--- src/rtl/uart_pkg.sv ---
// Shared UART definitions for the rx stage and the future tx stage.
// Latency: n/a (types and constants only).
// Backpressure: n/a.
package uart_pkg;

  localparam int UART_OVERSAMPLE = 16;
  localparam int UART_DATA_W     = 8;

  typedef enum logic [2:0] {
    IDLE,
    START,
    DATA,
    STOP,
    WAIT_HIGH
  } rx_state_t;

endpackage

--- src/rtl/uart_rx_fifo_if.sv ---
// Bus bundle between the UART rx front end and the MMIO read path.
// Latency: n/a (wiring only).
// Backpressure: none; rx_ren pops one byte per cycle, a full FIFO drops bytes.
interface uart_rx_fifo_if;
  import uart_pkg::*;

  logic                   rx;
  logic                   rx_ren;
  logic                   err_clr;
  logic [UART_DATA_W-1:0] uart_dout;
  logic                   rx_data_present;
  logic                   rx_full;
  logic                   frame_err;
  logic                   overrun;

  // master: the MMIO side (and the serial line) driving the receiver
  modport master (
    output rx, rx_ren, err_clr,
    input  uart_dout, rx_data_present, rx_full, frame_err, overrun
  );

  // slave: the receiver itself
  modport slave (
    input  rx, rx_ren, err_clr,
    output uart_dout, rx_data_present, rx_full, frame_err, overrun
  );

endinterface

--- src/rtl/uart_sync_fifo.sv ---
// First-word-fall-through FIFO with a registered head word (0 when empty).
// Latency: a push into an empty FIFO shows on dout the cycle after the push edge.
// Backpressure: none; a push into a full FIFO without a same-cycle pop is dropped.
module uart_sync_fifo #(
  parameter int DEPTH = 8,
  parameter int W     = 8
) (
  input  logic         clk,
  input  logic         rst,
  input  logic         push,
  input  logic [W-1:0] din,
  input  logic         pop,
  output logic [W-1:0] dout,
  output logic         empty,
  output logic         full,
  output logic         drop
);
  localparam int PW = $clog2(DEPTH);
  localparam int CW = PW + 1;

  logic [W-1:0]  mem [DEPTH];
  logic [PW-1:0] wr_ptr;
  logic [PW-1:0] rd_ptr;
  logic [PW-1:0] rd_nxt;
  logic [CW-1:0] count;
  logic [W-1:0]  head;
  logic          do_push;
  logic          do_pop;

  // A pop on empty is ignored; a push on full only lands if a pop frees a slot.
  always_comb begin
    empty   = (count == '0);
    full    = (count == CW'(DEPTH));
    do_pop  = pop && !empty;
    do_push = push && (!full || do_pop);
    drop    = push && !do_push;
    rd_nxt  = rd_ptr + 1'b1;
  end

  // Storage array; contents are don't-care until counted in.
  always_ff @(posedge clk) begin
    if (do_push) mem[wr_ptr] <= din;
  end

  // Pointers, occupancy and the registered head word.
  always_ff @(posedge clk) begin
    if (rst) begin
      wr_ptr <= '0;
      rd_ptr <= '0;
      count  <= '0;
      head   <= '0;
    end else begin
      if (do_push) wr_ptr <= wr_ptr + 1'b1;
      if (do_pop)  rd_ptr <= rd_nxt;
      count <= count + CW'(do_push) - CW'(do_pop);
      if (do_pop) begin
        // With one entry left the next head is either the incoming byte or nothing.
        if (count == CW'(1)) head <= do_push ? din : '0;
        else                 head <= mem[rd_nxt];
      end else if (do_push && empty) begin
        head <= din;
      end
    end
  end

  assign dout = head;

endmodule

--- src/rtl/uart_rx_fifo.sv ---
// 16x-oversampled 8N1 UART receiver feeding a small FWFT byte FIFO.
// Latency: byte visible on uart_dout the cycle after its stop-bit sample.
// Backpressure: none; bytes arriving while full are dropped and flag overrun.
module uart_rx_fifo
  import uart_pkg::*;
#(
  parameter int CLK_DIV = 27,
  parameter int DEPTH   = 8
) (
  input  logic           clk,
  input  logic           Rst,
  uart_rx_fifo_if.slave  bus
);
  localparam int        PRE_W    = $clog2(CLK_DIV);
  localparam logic [3:0] SMP_MID  = 4'(UART_OVERSAMPLE / 2 - 1);
  localparam logic [3:0] SMP_LAST = 4'(UART_OVERSAMPLE - 1);

  rx_state_t              state;
  logic                   rx_q1;
  logic                   rxs;
  logic [PRE_W-1:0]       presc;
  logic                   tick;
  logic [3:0]             smp;
  logic [2:0]             bitcnt;
  logic [UART_DATA_W-1:0] shreg;
  logic                   push;
  logic                   drop;
  logic                   empty;
  logic                   full;
  logic                   frame_err;
  logic                   overrun;

  // Two-flop synchronizer; idles high so reset never looks like a start bit.
  always_ff @(posedge clk) begin
    if (Rst) begin
      rx_q1 <= 1'b1;
      rxs   <= 1'b1;
    end else begin
      rx_q1 <= bus.rx;
      rxs   <= rx_q1;
    end
  end

  assign tick = (presc == PRE_W'(CLK_DIV - 1));

  // Oversample prescaler, realigned to the falling edge that opens a frame.
  always_ff @(posedge clk) begin
    if (Rst)                        presc <= '0;
    else if (state == IDLE && !rxs) presc <= '0;
    else if (tick)                  presc <= '0;
    else                            presc <= presc + 1'b1;
  end

  // Push happens on the stop-bit sample itself so the byte appears one cycle later.
  assign push = (state == STOP) && tick && (smp == SMP_LAST) && rxs;

  // Receiver FSM with counters, shift register and the sticky framing flag.
  always_ff @(posedge clk) begin
    if (Rst) begin
      state     <= IDLE;
      smp       <= '0;
      bitcnt    <= '0;
      shreg     <= '0;
      frame_err <= 1'b0;
    end else begin
      // Clear first so a framing error in the same cycle overrides it.
      if (bus.err_clr) frame_err <= 1'b0;
      case (state)
        IDLE: begin
          if (!rxs) begin
            state <= START;
            smp   <= '0;
          end
        end
        START: begin
          if (tick) begin
            if (smp == SMP_MID) begin
              smp    <= '0;
              bitcnt <= '0;
              state  <= rxs ? IDLE : DATA;
            end else begin
              smp <= smp + 1'b1;
            end
          end
        end
        DATA: begin
          if (tick) begin
            smp <= smp + 1'b1;
            if (smp == SMP_LAST) begin
              shreg <= {rxs, shreg[UART_DATA_W-1:1]};
              if (bitcnt == 3'd7) state <= STOP;
              else                bitcnt <= bitcnt + 1'b1;
            end
          end
        end
        STOP: begin
          if (tick) begin
            smp <= smp + 1'b1;
            if (smp == SMP_LAST) begin
              if (rxs) begin
                state <= IDLE;
              end else begin
                frame_err <= 1'b1;
                state     <= WAIT_HIGH;
              end
            end
          end
        end
        WAIT_HIGH: begin
          if (rxs) state <= IDLE;
        end
        default: state <= IDLE;
      endcase
    end
  end

  // Sticky overrun; a drop in the clearing cycle still leaves it set.
  always_ff @(posedge clk) begin
    if (Rst)              overrun <= 1'b0;
    else if (drop)        overrun <= 1'b1;
    else if (bus.err_clr) overrun <= 1'b0;
  end

  uart_sync_fifo #(
    .DEPTH (DEPTH),
    .W     (UART_DATA_W)
  ) u_fifo (
    .clk   (clk),
    .rst   (Rst),
    .push  (push),
    .din   (shreg),
    .pop   (bus.rx_ren),
    .dout  (bus.uart_dout),
    .empty (empty),
    .full  (full),
    .drop  (drop)
  );

  assign bus.rx_data_present = !empty;
  assign bus.rx_full         = full;
  assign bus.frame_err       = frame_err;
  assign bus.overrun         = overrun;

endmodule
--- src/flat_wrapper.sv ---
// flat-port wrapper written by rule: the top's interface ports become plain ports
module uart_rx_fifo_flat import uart_pkg::*;
#(
  parameter int CLK_DIV = 27,
  parameter int DEPTH   = 8
)
  (clk, Rst, bus_rx, bus_rx_ren, bus_err_clr, bus_uart_dout, bus_rx_data_present, bus_rx_full, bus_frame_err, bus_overrun);
  uart_rx_fifo_if bus_i ();
  input  logic clk;
  input  logic Rst;
  input wire logic [$bits(bus_i.rx)-1:0] bus_rx;
  input wire logic [$bits(bus_i.rx_ren)-1:0] bus_rx_ren;
  input wire logic [$bits(bus_i.err_clr)-1:0] bus_err_clr;
  output wire logic [$bits(bus_i.uart_dout)-1:0] bus_uart_dout;
  output wire logic [$bits(bus_i.rx_data_present)-1:0] bus_rx_data_present;
  output wire logic [$bits(bus_i.rx_full)-1:0] bus_rx_full;
  output wire logic [$bits(bus_i.frame_err)-1:0] bus_frame_err;
  output wire logic [$bits(bus_i.overrun)-1:0] bus_overrun;
  assign bus_i.rx = bus_rx;
  assign bus_i.rx_ren = bus_rx_ren;
  assign bus_i.err_clr = bus_err_clr;
  assign bus_uart_dout = bus_i.uart_dout;
  assign bus_rx_data_present = bus_i.rx_data_present;
  assign bus_rx_full = bus_i.rx_full;
  assign bus_frame_err = bus_i.frame_err;
  assign bus_overrun = bus_i.overrun;
  uart_rx_fifo #(.CLK_DIV(CLK_DIV), .DEPTH(DEPTH)) u_core (.clk(clk), .Rst(Rst), .bus(bus_i));
endmodule
--- config.mk ---
export PLATFORM = ihp-sg13g2
export DESIGN_NAME = uart_rx_fifo_flat
export DESIGN_NICKNAME = d
export VERILOG_FILES = /design/src/rtl/uart_pkg.sv /design/src/rtl/uart_rx_fifo_if.sv /design/src/rtl/uart_sync_fifo.sv /design/src/rtl/uart_rx_fifo.sv /design/src/flat_wrapper.sv
export SDC_FILE = /design/constraint.sdc
export NUM_CORES = 1
export LEC_CHECK = 0
export BUFFER_PORTS_ARGS = -buffer_cell sg13g2_buf_2
export CORE_AREA = 18 18 201 204
export CTS_BUF_LIST = sg13g2_buf_4 sg13g2_buf_8 sg13g2_buf_16
export DETAILED_ROUTE_END_ITERATION = 8
export DIE_AREA = 0 0 219 222
export GPL_TIMING_DRIVEN = 0
export REMOVE_ABC_BUFFERS = 1
export SLEW_MARGIN = 20
export SYNTH_ARGS = -nofsm -noshare
export SYNTH_HDL_FRONTEND = slang
export SYNTH_HIERARCHICAL = 1
export SYNTH_SLANG_ARGS = --single-unit
--- constraint.sdc ---
create_clock -name clk -period 2.5 [get_ports clk]
set_input_delay 0.375 -clock clk [delete_from_list [all_inputs] [get_ports clk]]
set_output_delay 0.375 -clock clk [all_outputs]
set_load 0.005 [all_outputs]
---- After elaboration in Yosys (flattened, before gate mapping) ----
Memories as Yosys holds them, arrays and structs flattened.
Index checks and enable logic that the tools add are counted.
operators by class
  add/subtract/negate cells ............... 7
  equality and inequality tests ........... 21
  muxes and demuxes ....................... 36
  reductions and logical operators ........ 25
operators with widths
  kind                                                                    count
  3-bit 2-to-1 mux                                                        15
  8-bit 2-to-1 mux                                                        4
  4-bit 2-to-1 mux                                                        4
  2-bit by 1-bit != test with 1-bit output (second input constant)        8
  3-bit one-hot mux with 5 select lines                                   1
  4-bit one-hot mux with 3 select lines                                   1
  3-bit by 1-bit adder with 3-bit output (second input constant)          3
  1-bit 2-to-1 mux                                                        9
  9-bit AND reduction                                                     1
  4-bit equality test (second input constant)                             2
  1-bit logical AND                                                       8
  3-bit by 2-bit equality test with 1-bit output (second input constant)  2
  3-bit equality test (second input constant)                             2
  2-bit != test (second input constant)                                   3
  3-bit one-hot mux with 2 select lines                                   1
  6-bit AND reduction                                                     1
  2-bit nonzero test                                                      3
  5-bit by 1-bit adder with 5-bit output (second input constant)          1
  5-bit equality test (second input constant)                             1
  4-bit by 1-bit adder with 4-bit output                                  1
  4-bit by 1-bit adder with 4-bit output (second input constant)          1
  4-bit by 1-bit equality test with 1-bit output (second input constant)  1
  4-bit by 3-bit equality test with 1-bit output (second input constant)  1
  1-bit logical NOT                                                       4
  11 further kinds                                                        11
word-level totals
  register bits ........................... 45
  bits in writable memories ............... 64
  input port bits ......................... 5
  output and inout port bits .............. 12
  word-level logic and storage cells ...... 103
  memories ................................ 1
memories
  name               words  width  rd ports  clocked after memory_dff  write ports  RTL line              source
  u_core.u_fifo.mem  8      8      1         0                         1            uart_sync_fifo.sv:21  logic [W-1:0] mem [DEPTH];

---- Longest topological paths before layout ----
Gate-level depths: netlist of the first run.
  depth after elaboration ................. 8
  gate-level depth with buffers ........... 10
  gate-level depth less buffers ........... 8

---- Modules after synthesis ----
Netlist of the first run, hierarchy kept.
modules (own cells, without submodules)
  module          times used  cells an instance  area each (um2)  sequential area each (um2)
  uart_sync_fifo  1           338                7320.8           4017.1
  uart_rx_fifo    1           164                2594.6           1322.7

---- Worst setup path after synthesis of the first run ----
No wires, ideal clock.
  kind .................................... flip-flop to flip-flop
  start point ............................. register u_core.smp[0]
  end point ............................... register u_core.u_fifo.head[3], in the netlist u_core/u_fifo/dout[3]
  library setup time ...................... 0.139 ns
  arrival time ............................ 1.548 ns
  data required time ...................... 2.361 ns
  slack ................................... 0.814 ns
  stages on the path, launching flop included .. 9
  buffers on the path ..................... 1
  clock period less this slack ............ 1.686 ns
  cells stage by stage .................... dfrbpq_1 and3_1 nand4_1 nor4_1 buf_8 nor2b_1 o21ai_1 a221oi_1 a221oi_1
on the way
  longest elaborated chain between the ends .. 7
  elaborated cells between the ends (all ways) .. 9
  those cells by class .................... 1 x eq/ne; 3 x mux; 5 x reduce/logical
RTL lines
  item                               RTL line              source
  start: declaration                 uart_rx_fifo.sv:23    logic [3:0] smp;
  start signal: assignment           uart_rx_fifo.sv:82    smp <= smp + 1'b1;
  start signal: assignment           uart_rx_fifo.sv:88    smp <= smp + 1'b1;
  start signal: assignment           uart_rx_fifo.sv:98    smp <= smp + 1'b1;
  4-bit equality test *              uart_rx_fifo.sv:55    assign push = (state == STOP) && tick && (smp == SMP_LAST) && rxs;
  1-bit logical AND * (2 in series)  uart_rx_fifo.sv:55
  named net u_core.push              uart_rx_fifo.sv:26    logic push;
  1-bit logical AND *                uart_sync_fifo.sv:35  do_push = push && (!full || do_pop);
  8-bit 2-to-1 mux (2 in series)     uart_sync_fifo.sv:58  if (count == CW'(1)) head <= do_push ? din : '0;
  8-bit 2-to-1 mux                   uart_sync_fifo.sv:56  if (do_pop) begin
  end signal: assignment             uart_sync_fifo.sv:58
  end signal: assignment             uart_sync_fifo.sv:59  else head <= mem[rd_nxt];
  end signal: assignment             uart_sync_fifo.sv:61  head <= din;
  end: declaration                   uart_sync_fifo.sv:26  logic [W-1:0] head;
The timed path passes the listed nets; every way through them passes the cells marked *.
A chain may end at the register's enable or synchronous reset.

---- Worst setup path in the final report of the first run ----
  start point ............................. register u_core.smp[0]
  end point ............................... register u_core.u_fifo.head[4], in the netlist u_core/u_fifo/dout[4]
The elaborated chain is that of the path after synthesis.

==> metrics.json, run 1 <==
{
  "run_status": {"value": "complete, but fails checks"},
  "failed_checks": {"value": "fanout limit"},
  "die_width": {"value": 219, "unit": "um"},
  "path_common_cell": {"value": "sg13g2_a221oi_1"},
  "n_tap_cell": {"value": 0},
  "areaGrowthSynthToFinish": {"value": 16.7, "unit": "%"},
  "global_route.usage.total": {"value": 4.77, "unit": "%"},
  "total_leakage_power": {"value": 1400, "unit": "nW"},
  "syn_inst": {"value": 502},
  "criticalPathCategory": {"value": "reg -> reg"},
  "timing_max_transition_violations_final": {"value": 0},
  "clock-sinks": {"value": 109},
  "synth_simple_gate_area_share": {"value": 14.1, "unit": "%"},
  "finalSetupTns": {"value": 0, "unit": "ns"},
  "grt_max_degree": {"value": 17},
  "power.total": {"value": 4.14, "unit": "mW"},
  "portBuffers": {"value": 16},
  "cap_viol_max_count": {"value": 0},
  "switching_share": {"value": 16.0, "unit": "%"},
  "cts.reportedPaths.clkPinSlew": {"value": 0.03, "unit": "ns"},
  "clock_skew": {"value": 0.0181, "unit": "ns"},
  "hpwlAfterDp": {"value": 12.5, "unit": "mm"},
  "synth-seq-area-share": {"value": 53.9, "unit": "%"},
  "timing.critical_path.cells": {"value": "and3_1 -> nand4_1 -> nor4_2 -> buf_1 -> nor2b_1 -> o21ai_1 -> a221oi_1 -> a221oi_1"},
  "wl": {"value": 16.6, "unit": "mm"},
  "routed-via-count": {"value": 3844},
  "ios": {"value": 17},
  "largest_family_of_logic_cells_by_synthesized_area": {"value": "multiplexers"},
  "hold-worst-slack": {"value": 0.242, "unit": "ns"},
  "cts_root_buf": {"value": "sg13g2_buf_8"},
  "timing.rr.end": {"value": "u_core/u_fifo/dout[4]$_SDFFE_PP0P_"},
  "ys_ff_latch": {"value": 109},
  "power_density": {"value": 358, "unit": "nW/um^2"},
  "path_max_fanout": {"value": 8},
  "yosys.area_share.xor_xnor": {"value": 1.76, "unit": "%"},
  "startpoint_type": {"value": "register"},
  "layout_worst_path_cycle_share": {"value": 87.8, "unit": "%"},
  "core_area": {"value": 33100, "unit": "sq um"},
  "antenna_cells": {"value": 0},
  "worst_setup_path_endpoint": {"value": "u_core/u_fifo/dout[4]$_SDFFE_PP0P_"},
  "setup_ws": {"value": 0.304, "unit": "ns"},
  "antenna_left": {"value": 0},
  "mean_instance_size_in_the_synthesized_netlist": {"value": 19.8, "unit": "sq um"},
  "grt_pass1_vias": {"value": 4122},
  "power.clock.fraction": {"value": 35.1, "unit": "%"},
  "globalRouteOverflowTotal": {"value": 0},
  "critical_path.startpoint": {"value": "u_core/smp[0]$_SDFFE_PP0P_"},
  "yosysWarnings": {"value": 5},
  "route.detailed.vias_per_inst": {"value": 5.85},
  "placed_cells_incl_taps": {"value": 635},
  "grt_antenna_before_repair": {"value": 0},
  "critical_path.max_stage_delay": {"value": 0.36, "unit": "ns"},
  "combPwrFrac": {"value": 5.9, "unit": "%"},
  "multi_input_area": {"value": 4110, "unit": "sq um"},
  "first_pass_grt_wire_length": {"value": 26.3, "unit": "mm"},
  "p_seq_share": {"value": 58.9, "unit": "%"},
  "worst-r2r-cell-count": {"value": 8},
  "hold_path.class": {"value": "in -> reg"},
  "r2r_setup_slack": {"value": 0.30, "unit": "ns"},
  "timing_hold_violations_final": {"value": 0},
  "setup_violations": {"value": 0},
  "fanout_violations": {"value": 1},
  "ff_latch_area": {"value": 5340, "unit": "sq um"},
  "drive_above_1_share": {"value": 7.00, "unit": "%"},
  "share_of_cell_area_taken_by_muxes_after_synthesis": {"value": 16.2, "unit": "%"},
  "power_report.internal_total": {"value": 3.47, "unit": "mW"},
  "timing.fmax": {"value": 455, "unit": "MHz"},
  "crit_path_top_delay_cell": {"value": "sg13g2_o21ai_1"},
  "globalplace.congestion": {"value": 0.448},
  "wl_metal3": {"value": 7.31, "unit": "mm"},
  "worst_slew_pin_slew": {"value": 0.438, "unit": "ns"},
  "clock_path_buffers": {"value": 2},
  "critPathCaptureType": {"value": "register"},
  "fin_cells": {"value": 657},
  "route.detailed.wl_per_inst": {"value": 25.3, "unit": "um"},
  "cts.hold.buffers_added": {"value": 0},
  "remaining_drc_errors": {"value": 0},
  "routed-wl-metal4": {"value": 311, "unit": "um"},
  "metal2_length": {"value": 8.99, "unit": "mm"},
  "detailedRoute.firstIterationViolations": {"value": 171},
  "mappedNetlistArea": {"value": 9920, "unit": "sq um"},
  "die_height": {"value": 222, "unit": "um"},
  "firstDrtPassIters": {"value": 4},
  "synth.distinct_cells": {"value": 37},
  "synth_compound_area_share": {"value": 9.24, "unit": "%"},
  "switching_power": {"value": 0.662, "unit": "mW"},
  "ir_worst_vdd": {"value": 4.27, "unit": "mV"},
  "cts.htree.levels": {"value": 4},
  "worst_ep_arrival_time": {"value": 2.36, "unit": "ns"},
  "crit_required": {"value": 2.67, "unit": "ns"},
  "core.rowCount": {"value": 48},
  "clk_latency": {"value": 0.31, "unit": "ns"},
  "worst_r2r_startpoint": {"value": "u_core/smp[0]$_SDFFE_PP0P_"},
  "grt_setup_unrepaired": {"value": "no"},
  "slew_headroom": {"value": 82.5, "unit": "%"},
  "initial_standard_cell_utilization_of_the_core": {"value": 30.0, "unit": "%"},
  "detailedPlace.worstSlack": {"value": -0.0958, "unit": "ns"},
  "num_cts_buffers": {"value": 17},
  "die_area": {"value": 48600, "unit": "sq um"},
  "cts_tree": {"value": "built"},
  "synth_ff_type": {"value": "sg13g2_dfrbpq_1"},
  "post_layout_minimum_cycle_time": {"value": 2.20, "unit": "ns"},
  "finalNetCount": {"value": 661},
  "final.fill_count": {"value": 2081}
}
-- timing repair --
item / CTS / global route
setup buffers: 1 / 1
pin swaps: 1 / 1
gates resized for setup: 0 / 1
setup endpoints to repair: 8 / 13
-- layout by cell type (no fill, tap or decap) --
cell type        instances
sg13g2_nand3_1          10
sg13g2_buf_4             2
sg13g2_inv_1            27
sg13g2_nor2b_2           2
sg13g2_xor2_1            5
sg13g2_nor3_1           12
sg13g2_buf_2            16
sg13g2_a22oi_1          10
sg13g2_tiehi           109
sg13g2_mux4_1            5
sg13g2_o21ai_1          22
sg13g2_dfrbpq_1        109
sg13g2_mux2_1           77
sg13g2_or3_1             2
sg13g2_mux2_2            1
sg13g2_nor2_2            1
sg13g2_nor2b_1          16
sg13g2_or2_1             7
sg13g2_nand2b_1         12
sg13g2_a21o_1            4
sg13g2_or3_2             1
sg13g2_buf_16           16
sg13g2_xnor2_1           7
sg13g2_nor2_1           35
sg13g2_nor3_2            2
sg13g2_a21oi_1          39
sg13g2_nor4_2            2
sg13g2_buf_8             1
sg13g2_a21oi_2           2
sg13g2_and3_1            3
sg13g2_a221oi_1         12
sg13g2_nand4_1           7
sg13g2_nor4_1            2
sg13g2_nand3b_1          1
sg13g2_buf_1            36
sg13g2_nand2_1          29
sg13g2_and2_1           11
sg13g2_or4_1             2
-- layer usage --
layer	global-route usage, %	up-vias	share of wire [%]
Metal5	0	-	0
Metal4	0	0	1.9
Metal3	7.80	56	44
Metal2	11.7	1728	54
Metal1	-	2060	-
-- state kept, by name, indices dropped and copies added (netlist names), 3 cells and up --
name / count
u_core/u_fifo/mem: 64
u_core/u_fifo/wr_ptr: 3
u_core/bitcnt: 3
u_core/state: 3
u_core/smp: 4
u_core/shreg: 8
u_core/u_fifo/rd_ptr: 3
u_core/u_fifo/count: 4
u_core/presc: 5
u_core/u_fifo/dout: 8
-- how the worst min path moves through the flow --
| stage | startpoint | endpoint | cells past startpoint | slack (ns) |
|---|---|---|---|---|
| 6_report | bus_rx | u_core/rx_q1$_SDFF_PP1_ | 2 | 0.24 |
| 5_1_grt | bus_rx | u_core/rx_q1$_SDFF_PP1_ | 2 | 0.23 |
| 4_1_cts | bus_rx | u_core/rx_q1$_SDFF_PP1_ | 2 | 0.21 |
| 3_5_place_dp | u_core/rx_q1$_SDFF_PP1_ | u_core/rxs$_SDFF_PP1_ | 1 | 0.27 |
| 3_3_place_gp | u_core/rx_q1$_SDFF_PP1_ | u_core/rxs$_SDFF_PP1_ | 1 | 0.27 |
| 2_1_floorplan | u_core/rx_q1$_SDFF_PP1_ | u_core/rxs$_SDFF_PP1_ | 1 | 0.27 |
-- cells in the mapped netlist (3+ instances only) --
| cell type | count | area share, % |
|---|---|---|
| sg13g2_a21oi_1 | 39 | 3.6 |
| sg13g2_or2_1 | 7 | 0.64 |
| sg13g2_a21o_1 | 4 | 0.51 |
| sg13g2_nand2_1 | 29 | 2.1 |
| sg13g2_nor2b_1 | 16 | 1.5 |
| sg13g2_nand2b_1 | 12 | 1.1 |
| sg13g2_xor2_1 | 5 | 0.73 |
| sg13g2_inv_1 | 24 | 1.3 |
| sg13g2_nor4_1 | 3 | 0.33 |
| sg13g2_nor3_1 | 12 | 1.1 |
| sg13g2_nand4_1 | 7 | 0.77 |
| sg13g2_buf_4 | 8 | 1.2 |
| sg13g2_nor2_1 | 35 | 2.6 |
| sg13g2_buf_8 | 5 | 1.2 |
| sg13g2_and2_1 | 11 | 1.0 |
| sg13g2_dfrbpq_1 | 109 | 54 |
| sg13g2_mux2_1 | 77 | 14 |
| sg13g2_o21ai_1 | 22 | 2.0 |
| sg13g2_buf_1 | 11 | 0.81 |
| sg13g2_a221oi_1 | 12 | 1.8 |
| sg13g2_nand3_1 | 10 | 0.91 |
| sg13g2_and3_1 | 3 | 0.38 |
| sg13g2_mux4_1 | 5 | 1.9 |
| sg13g2_a22oi_1 | 10 | 1.1 |
| sg13g2_xnor2_1 | 7 | 1.0 |
-- critical path: cells and delay by family, from the launching register on --
family | cells | cell delay [ns]
simple gates | 4 | 0.86
compound gates | 3 | 0.74
flops | 1 | 0.24
buf+inv | 1 | 0.23
-- layout make-up --
class / instances / area share (%)
Inverter: 24 / 1.13
Multi-Input combinational cell: 341 / 35.5
Clock buffer: 17 / 6.48
Clock inverter: 3 / 0.141
Sequential cell: 109 / 46.1
Tie cell: 109 / 6.84
Timing Repair Buffer: 54 / 3.76
-- through the flow --
stage          util (%)  cell area (sq um)
2_1_floorplan         -              10400
4_1_cts            34.9              11500
3_3_place_gp       31.7              10500
3_5_place_dp       32.5              10800
5_1_grt            35.0              11600
6_report           35.0              11600
-- power groups by stage --
stage	Sequential, mW	Clock (mW)	Combinational (mW)
3_5_place_dp	2.46	0	0.245
3_3_place_gp	2.48	0	0.218
5_1_grt	2.44	1.56	0.278
4_1_cts	2.44	1.49	0.246
6_report	2.44	1.45	0.246
2_1_floorplan	2.46	0	0.160
-- cells by family (layout without fill, tap and decap cells) --
| family | Yosys count | after routing |
|---|---|---|
| buf+inv | 50 | 98 |
| simple gates | 157 | 157 |
| other cells | 2 | 109 |
| mux | 83 | 83 |
| xor+xnor | 12 | 12 |
| compound gates | 89 | 89 |
| flops | 109 | 109 |
Note: power is estimated with default switching activity, not from simulation.
==> inputs of run 2 (changes only) <==
- BUFFER_PORTS_ARGS: -buffer_cell sg13g2_buf_2 -> -buffer_cell sg13g2_buf_4
- CAP_MARGIN: default -> 20
==> metrics.json, run 2 (synthesis gave the netlist of run 1 again) <==
{
  "worst_path_dominant_cell_family": {"value": "simple AND/OR/NAND/NOR gates", "change": "unchanged"},
  "critical_path.startpoint": {"value": "u_core/smp[0]$_SDFFE_PP0P_", "change": "unchanged"},
  "routed-via-count": {"value": 3840, "change": "was 3844"},
  "r2r_setup_slack": {"value": 0.30, "unit": "ns", "change": "about the same"},
  "grt_antenna_before_repair": {"value": 0, "change": "unchanged"},
  "fin_cells": {"value": 657, "change": "unchanged"},
  "worst_setup_path_endpoint": {"value": "u_core/u_fifo/dout[4]$_SDFFE_PP0P_", "change": "unchanged"},
  "global_route.usage.total": {"value": 4.70, "unit": "%", "change": "was 4.77%"},
  "hpwlAfterDp": {"value": 12.5, "unit": "mm", "change": "about the same"},
  "cts_tree": {"value": "built", "change": "unchanged"},
  "startpoint_type": {"value": "register", "change": "unchanged"},
  "ir_worst_vdd": {"value": 4.88, "unit": "mV", "change": "was 4.27 mV"},
  "clock_skew": {"value": 0.00661, "unit": "ns", "change": "was 0.0181 ns"},
  "power.clock.fraction": {"value": 35.0, "unit": "%", "change": "was 35.1%"},
  "antenna_cells": {"value": 0, "change": "unchanged"},
  "grt_setup_unrepaired": {"value": "no", "change": "unchanged"},
  "worst-path-buf-inv": {"value": 1, "change": "unchanged"},
  "cts_root_buf": {"value": "sg13g2_buf_8", "change": "unchanged"},
  "n_tap_cell": {"value": 0, "change": "unchanged"},
  "slew_headroom": {"value": 84.3, "unit": "%", "change": "was 82.5%"},
  "cts.reportedPaths.clkPinSlew": {"value": 0.03, "unit": "ns", "change": "about the same"},
  "finalNetCount": {"value": 661, "change": "unchanged"},
  "clock-sinks": {"value": 109, "change": "unchanged"},
  "path_max_fanout": {"value": 8, "change": "unchanged"},
  "areaGrowthSynthToFinish": {"value": 17.6, "unit": "%", "change": "was 16.7%"},
  "timing.critical_path.cells": {"value": "and3_1 -> nand4_1 -> nor4_2 -> buf_1 -> nor2b_1 -> o21ai_1 -> a221oi_1 -> a221oi_1", "change": "unchanged"},
  "switching_share": {"value": 16.0, "unit": "%", "change": "about the same"},
  "finalSetupTns": {"value": 0, "unit": "ns", "change": "unchanged"},
  "portBuffers": {"value": 16, "change": "unchanged"},
  "combPwrFrac": {"value": 6.3, "unit": "%", "change": "was 5.9%"},
  "num_cts_buffers": {"value": 17, "change": "unchanged"},
  "detailedRoute.firstIterationViolations": {"value": 147, "change": "was 171"},
  "die_area": {"value": 48600, "unit": "sq um", "change": "unchanged"},
  "layout_worst_path_cycle_share": {"value": 88.1, "unit": "%", "change": "was 87.8%"},
  "ios": {"value": 17, "change": "unchanged"},
  "p_seq_share": {"value": 58.8, "unit": "%", "change": "was 58.9%"},
  "core_area": {"value": 33100, "unit": "sq um", "change": "unchanged"},
  "clk_latency": {"value": 0.30, "unit": "ns", "change": "was 0.31 ns"},
  "critPathCaptureType": {"value": "register", "change": "unchanged"},
  "setup_ws": {"value": 0.297, "unit": "ns", "change": "was 0.304 ns"},
  "globalplace.congestion": {"value": 0.448, "change": "about the same"},
  "cts.htree.levels": {"value": 4, "change": "unchanged"},
  "run_status": {"value": "complete, but fails checks", "change": "unchanged"},
  "route.detailed.vias_per_inst": {"value": 5.84, "change": "was 5.85"},
  "hold_path.class": {"value": "in -> reg", "change": "unchanged"},
  "switching_power": {"value": 0.665, "unit": "mW", "change": "was 0.662 mW"},
  "setup_violations": {"value": 0, "change": "unchanged"},
  "first_pass_grt_wire_length": {"value": 26.1, "unit": "mm", "change": "was 26.3 mm"},
  "largest_register_ff_count": {"value": 64, "change": "unchanged"},
  "firstDrtPassIters": {"value": 4, "change": "unchanged"},
  "total_leakage_power": {"value": 1400, "unit": "nW", "change": "about the same"},
  "core.rowCount": {"value": 48, "change": "unchanged"},
  "timing_hold_violations_final": {"value": 0, "change": "unchanged"},
  "remaining_drc_errors": {"value": 0, "change": "unchanged"},
  "antenna_left": {"value": 0, "change": "unchanged"},
  "wl": {"value": 16.6, "unit": "mm", "change": "about the same"},
  "grt_pass1_vias": {"value": 3979, "change": "was 4122"},
  "power_density": {"value": 356, "unit": "nW/um^2", "change": "was 358 nW/um^2"},
  "finish.utilization": {"value": 35.2, "unit": "%", "change": "was 35.0%"},
  "clock_path_buffers": {"value": 2, "change": "unchanged"},
  "cap_viol_max_count": {"value": 0, "change": "unchanged"},
  "drive_above_1_share": {"value": 7.00, "unit": "%", "change": "unchanged"},
  "most_flops_register": {"value": "u_core/u_fifo/mem", "change": "unchanged"},
  "detailedPlace.worstSlack": {"value": -0.0670, "unit": "ns", "change": "was -0.0958 ns"},
  "critical_path.max_stage_delay": {"value": 0.35, "unit": "ns", "change": "was 0.36 ns"},
  "globalRouteOverflowTotal": {"value": 0, "change": "unchanged"},
  "worst-r2r-cell-count": {"value": 8, "change": "unchanged"},
  "critical_path_depth_in_cells": {"value": 8, "change": "unchanged"},
  "initial_standard_cell_utilization_of_the_core": {"value": 30.0, "unit": "%", "change": "unchanged"},
  "grt_max_degree": {"value": 17, "change": "unchanged"},
  "power_report.internal_total": {"value": 3.48, "unit": "mW", "change": "was 3.47 mW"},
  "failed_checks": {"value": "fanout limit", "change": "unchanged"},
  "timing.fmax": {"value": 454, "unit": "MHz", "change": "was 455 MHz"},
  "placed_cells_incl_taps": {"value": 635, "change": "unchanged"},
  "fanout_violations": {"value": 1, "change": "unchanged"},
  "worst_r2r_startpoint": {"value": "u_core/smp[0]$_SDFFE_PP0P_", "change": "unchanged"},
  "route.detailed.wl_per_inst": {"value": 25.3, "unit": "um", "change": "about the same"},
  "most-common-layout-cells": {"value": "109 x sg13g2_dfrbpq_1, 109 x sg13g2_tiehi, 77 x sg13g2_mux2_1, 39 x sg13g2_a21oi_1, 36 x sg13g2_buf_1", "change": "unchanged"},
  "crit_required": {"value": 2.65, "unit": "ns", "change": "was 2.67 ns"},
  "die_width": {"value": 219, "unit": "um", "change": "unchanged"},
  "path_common_cell": {"value": "sg13g2_a221oi_1", "change": "unchanged"},
  "worst_slew_pin_slew": {"value": 0.395, "unit": "ns", "change": "was 0.438 ns"},
  "timing.rr.end": {"value": "u_core/u_fifo/dout[4]$_SDFFE_PP0P_", "change": "unchanged"},
  "worst_ep_arrival_time": {"value": 2.35, "unit": "ns", "change": "was 2.36 ns"},
  "timing_max_transition_violations_final": {"value": 0, "change": "unchanged"},
  "post_layout_minimum_cycle_time": {"value": 2.20, "unit": "ns", "change": "about the same"},
  "criticalPathCategory": {"value": "reg -> reg", "change": "unchanged"},
  "hold-worst-slack": {"value": 0.258, "unit": "ns", "change": "was 0.242 ns"},
  "die_height": {"value": 222, "unit": "um", "change": "unchanged"},
  "crit_path_top_delay_cell": {"value": "sg13g2_nand4_1", "change": "was sg13g2_o21ai_1"}
}
run 2: changes by cell type in the layout (fill, tap and decap cells not counted):
cell	delta
sg13g2_buf_2	-16
sg13g2_buf_4	+16
run 2: repair_timing:
item | 4_1_cts | 5_1_grt
endpoints found under the hold margin | 0 | 0
setup buffers | 1 | 1
pin swaps | 1 | 1
setup endpoints to repair | 8 | 14
resized for setup | 0 | 1
hold buffers | 0 | 0
run 2: how the worst min path moves through the flow:
stage,slack (ns),depth (start not counted),startpoint,endpoint
3_5_place_dp,0.27,1,u_core/rx_q1$_SDFF_PP1_,u_core/rxs$_SDFF_PP1_
3_3_place_gp,0.27,1,u_core/rx_q1$_SDFF_PP1_,u_core/rxs$_SDFF_PP1_
4_1_cts,0.24,2,bus_rx,u_core/rx_q1$_SDFF_PP1_
5_1_grt,0.23,2,bus_rx,u_core/rx_q1$_SDFF_PP1_
2_1_floorplan,0.27,1,u_core/rx_q1$_SDFF_PP1_,u_core/rxs$_SDFF_PP1_
6_report,0.26,2,bus_rx,u_core/rx_q1$_SDFF_PP1_
run 2: through the flow:
stage	power [mW]	cell area, sq um
after floorplan	2.62	10400
after global placement	2.70	10600
after detailed placement	2.72	10900
after CTS	4.18	11600
after global routing	4.27	11700
final	4.15	11700
run 2: cell type report:
class	instances	area (sq um)
fill	2081	21400
sequential	109	5340
multi-input combinational	341	4110
tie	109	791
clock buffer	17	749
timing repair buffer	54	523
inverter	24	131
clock inverter	3	16.3
run 2: per-layer routing:
layer   vias to the layer above  global-route usage, %  wire (um)
Metal1                     2069                      -          -
Metal2                     1703                   11.3       8460
Metal3                       68                   7.79       7410
Metal4                        0                  0.120        733
Metal5                        -                      0          0
run 2: power groups by stage:
stage                     Combinational, mW  Clock [mW]  Sequential [mW]
after floorplan                       0.160           0             2.46
after global placement                0.229           0             2.48
after global routing                  0.288        1.54             2.44
after detailed placement              0.257           0             2.46
final                                 0.260        1.45             2.44
after CTS                             0.258        1.48             2.44
==> inputs of run 3 (changes only) <==
- CORE_AREA: 18 18 201 204 -> 18 18 151 154
- DIE_AREA: 0 0 219 222 -> 0 0 169 172
- PLACE_DENSITY: default -> 0.76
==> metrics.json, run 3 (synthesis gave the netlist of run 1 again) <==
{
  "die_width": {"value": 169, "unit": "um", "change": "was 219 um"},
  "hold_path_end": {"value": "u_core/rx_q1$_SDFF_PP1_", "change": "unchanged"},
  "grt_setup_unrepaired": {"value": "no", "change": "unchanged"},
  "placed_cells_incl_taps": {"value": 635, "change": "unchanged"},
  "startpoint_type": {"value": "register", "change": "unchanged"},
  "grt_pass1_vias": {"value": 4184, "change": "was 3979"},
  "setup_ws": {"value": 0.246, "unit": "ns", "change": "was 0.297 ns"},
  "portBuffers": {"value": 16, "change": "unchanged"},
  "drive_above_1_share": {"value": 6.72, "unit": "%", "change": "was 7.00%"},
  "globalplace.congestion": {"value": 0.472, "change": "was 0.448"},
  "critPathCaptureType": {"value": "register", "change": "unchanged"},
  "areaGrowthSynthToFinish": {"value": 17.2, "unit": "%", "change": "was 17.6%"},
  "metal2_usage": {"value": 22.2, "unit": "%", "change": "was 11.3%"},
  "antenna_cells": {"value": 0, "change": "unchanged"},
  "die_height": {"value": 172, "unit": "um", "change": "was 222 um"},
  "grt_max_degree": {"value": 17, "change": "unchanged"},
  "grt_antenna_before_repair": {"value": 0, "change": "unchanged"},
  "most-common-layout-cells": {"value": "109 x sg13g2_dfrbpq_1, 109 x sg13g2_tiehi, 77 x sg13g2_mux2_1, 39 x sg13g2_a21oi_1, 36 x sg13g2_buf_1", "change": "unchanged"},
  "r2r_setup_slack": {"value": 0.25, "unit": "ns", "change": "was 0.30 ns"},
  "routed-via-count": {"value": 3990, "change": "was 3840"},
  "clock-sinks": {"value": 109, "change": "unchanged"},
  "cts.htree.levels": {"value": 4, "change": "unchanged"},
  "finalNetCount": {"value": 659, "change": "was 661"},
  "timing.rr.end": {"value": "u_core/u_fifo/dout[3]$_SDFFE_PP0P_", "change": "was u_core/u_fifo/dout[4]$_SDFFE_PP0P_"},
  "timing_hold_violations_final": {"value": 0, "change": "unchanged"},
  "worst_slew_pin_slew": {"value": 0.825, "unit": "ns", "change": "was 0.395 ns"},
  "wl": {"value": 17.3, "unit": "mm", "change": "was 16.6 mm"},
  "antenna_left": {"value": 0, "change": "unchanged"},
  "cts_root_buf": {"value": "sg13g2_buf_4", "change": "was sg13g2_buf_8"},
  "worst_r2r_startpoint": {"value": "u_core/smp[0]$_SDFFE_PP0P_", "change": "unchanged"},
  "detailedPlace.worstSlack": {"value": 0.111, "unit": "ns", "change": "was -0.0670 ns"},
  "setup_violations": {"value": 0, "change": "unchanged"},
  "fanout_violations": {"value": 1, "change": "unchanged"},
  "largest_register_ff_count": {"value": 64, "change": "unchanged"},
  "power.total": {"value": 4.16, "unit": "mW", "change": "was 4.15 mW"},
  "global_route.usage.total": {"value": 8.54, "unit": "%", "change": "was 4.70%"},
  "crit_required": {"value": 2.81, "unit": "ns", "change": "was 2.65 ns"},
  "total_leakage_power": {"value": 435, "unit": "nW", "change": "was 1400 nW"},
  "core.rowCount": {"value": 35, "change": "was 48"},
  "timing.fmax": {"value": 444, "unit": "MHz", "change": "was 454 MHz"},
  "finish.utilization": {"value": 66.3, "unit": "%", "change": "was 35.2%"},
  "globalRouteOverflowTotal": {"value": 0, "change": "unchanged"},
  "cts.hold.buffers_added": {"value": 0, "change": "unchanged"},
  "ir_worst_vdd": {"value": 4.12, "unit": "mV", "change": "was 4.88 mV"},
  "worst-r2r-cell-count": {"value": 8, "change": "unchanged"},
  "route.detailed.wl_per_inst": {"value": 26.5, "unit": "um", "change": "was 25.3 um"},
  "clock_path_buffers": {"value": 2, "change": "unchanged"},
  "n_tap_cell": {"value": 0, "change": "unchanged"},
  "worst_ep_arrival_time": {"value": 2.57, "unit": "ns", "change": "was 2.35 ns"},
  "hold_path.class": {"value": "in -> reg", "change": "unchanged"},
  "grt_busiest_layer": {"value": "Metal2", "change": "unchanged"},
  "failed_checks": {"value": "fanout limit", "change": "unchanged"},
  "hpwlAfterDp": {"value": 13.2, "unit": "mm", "change": "was 12.5 mm"},
  "clk_latency": {"value": 0.47, "unit": "ns", "change": "was 0.30 ns"},
  "most_flops_register": {"value": "u_core/u_fifo/mem", "change": "unchanged"},
  "run_status": {"value": "complete, but fails checks", "change": "unchanged"},
  "slew_headroom": {"value": 67.1, "unit": "%", "change": "was 84.3%"},
  "timing_max_transition_violations_final": {"value": 0, "change": "unchanged"},
  "die_area": {"value": 29100, "unit": "sq um", "change": "was 48600 sq um"},
  "power_density": {"value": 358, "unit": "nW/um^2", "change": "was 356 nW/um^2"},
  "firstDrtPassIters": {"value": 4, "change": "unchanged"},
  "holdPathStages": {"value": 2, "change": "unchanged"},
  "grtUsagemetal3": {"value": 13.1, "unit": "%", "change": "was 7.79%"},
  "finalSetupTns": {"value": 0, "unit": "ns", "change": "unchanged"},
  "post_layout_minimum_cycle_time": {"value": 2.25, "unit": "ns", "change": "was 2.20 ns"},
  "initial_standard_cell_utilization_of_the_core": {"value": 56.6, "unit": "%", "change": "was 30.0%"},
  "route.detailed.vias_per_inst": {"value": 6.09, "change": "was 5.84"},
  "num_cts_buffers": {"value": 17, "change": "unchanged"},
  "core_area": {"value": 17500, "unit": "sq um", "change": "was 33100 sq um"},
  "fin_cells": {"value": 655, "change": "was 657"},
  "cts.reportedPaths.clkPinSlew": {"value": 0.04, "unit": "ns", "change": "was 0.03 ns"},
  "use_metal4": {"value": 0.0161, "unit": "%", "change": "was 0.120%"},
  "clock_skew": {"value": 0.0115, "unit": "ns", "change": "was 0.00661 ns"},
  "layout_worst_path_cycle_share": {"value": 90.2, "unit": "%", "change": "was 88.1%"},
  "cap_viol_max_count": {"value": 0, "change": "unchanged"},
  "remaining_drc_errors": {"value": 0, "change": "unchanged"},
  "post-cts-setup-buffers": {"value": 0, "change": "was 1"},
  "path_max_fanout": {"value": 8, "change": "unchanged"},
  "hold_start": {"value": "bus_rx", "change": "unchanged"},
  "criticalPathCategory": {"value": "reg -> reg", "change": "unchanged"},
  "detailedRoute.firstIterationViolations": {"value": 240, "change": "was 147"},
  "first_pass_grt_wire_length": {"value": 27.8, "unit": "mm", "change": "was 26.1 mm"},
  "cts_tree": {"value": "built", "change": "unchanged"},
  "ios": {"value": 17, "change": "unchanged"}
}
-- run 3: report_power, final --
| part | switching, mW | internal, mW | total, mW |
|---|---|---|---|
| registers | 0.0275 | 2.41 | 2.44 |
| logic | 0.151 | 0.109 | 0.260 |
| clock network | 0.485 | 0.982 | 1.47 |
| total | 0.663 | 3.50 | 4.16 |
-- run 3: how the worst max path moves through the flow --
| stage | start | end | depth (start not counted) |
|---|---|---|---|
| floorplan | u_core/smp[0]$_SDFFE_PP0P_ | u_core/u_fifo/mem[2][0]$_DFFE_PP_ | 5 |
| global placement | u_core/smp[0]$_SDFFE_PP0P_ | u_core/u_fifo/mem[6][6]$_DFFE_PP_ | 5 |
| detailed placement | u_core/smp[0]$_SDFFE_PP0P_ | u_core/u_fifo/mem[6][7]$_DFFE_PP_ | 5 |
| CTS | u_core/smp[0]$_SDFFE_PP0P_ | u_core/u_fifo/mem[6][7]$_DFFE_PP_ | 5 |
| global route | u_core/smp[0]$_SDFFE_PP0P_ | u_core/u_fifo/dout[4]$_SDFFE_PP0P_ | 8 |
| finish | u_core/smp[0]$_SDFFE_PP0P_ | u_core/u_fifo/dout[3]$_SDFFE_PP0P_ | 8 |
-- run 3: cell type report --
cell class | count | area (sq um)
Inverter | 24 | 131
Clock inverter | 3 | 16.3
Sequential cell | 109 | 5340
Tie cell | 109 | 791
Multi-Input combinational cell | 341 | 4110
Fill cell | 832 | 5910
Timing Repair Buffer | 52 | 494
Clock buffer | 17 | 740
-- run 3: layer usage --
layer / wire (um) / vias to the layer above
Metal4: 1010 / 2
Metal2: 8820 / 1804
Metal1: - / 2059
Metal3: 7490 / 125
Metal5: 23 / -
-- run 3: critical path: stages (launching register included) --
cell	delay, ns
sg13g2_dfrbpq_1	0.26
sg13g2_and3_1	0.17
sg13g2_nand4_1	0.33
sg13g2_nor4_2	0.31
sg13g2_buf_1	0.22
sg13g2_nor2b_1	0.07
sg13g2_o21ai_1	0.37
sg13g2_a221oi_1	0.19
sg13g2_a221oi_1	0.18
-- run 3: what timing repair did --
item	4_1_cts	5_1_grt
resized for setup	0	1
endpoints found under the setup margin	0	43
hold endpoints to repair	0	0
-- run 3: through the flow --
step / instance area (sq um) / hold slack, ns
finish: 11600 / 0.0947
CTS: 11600 / 0.0726
detailed placement: 10900 / 0.284
floorplan: 10400 / 0.266
global placement: 10600 / 0.274
global route: 11600 / 0.0645
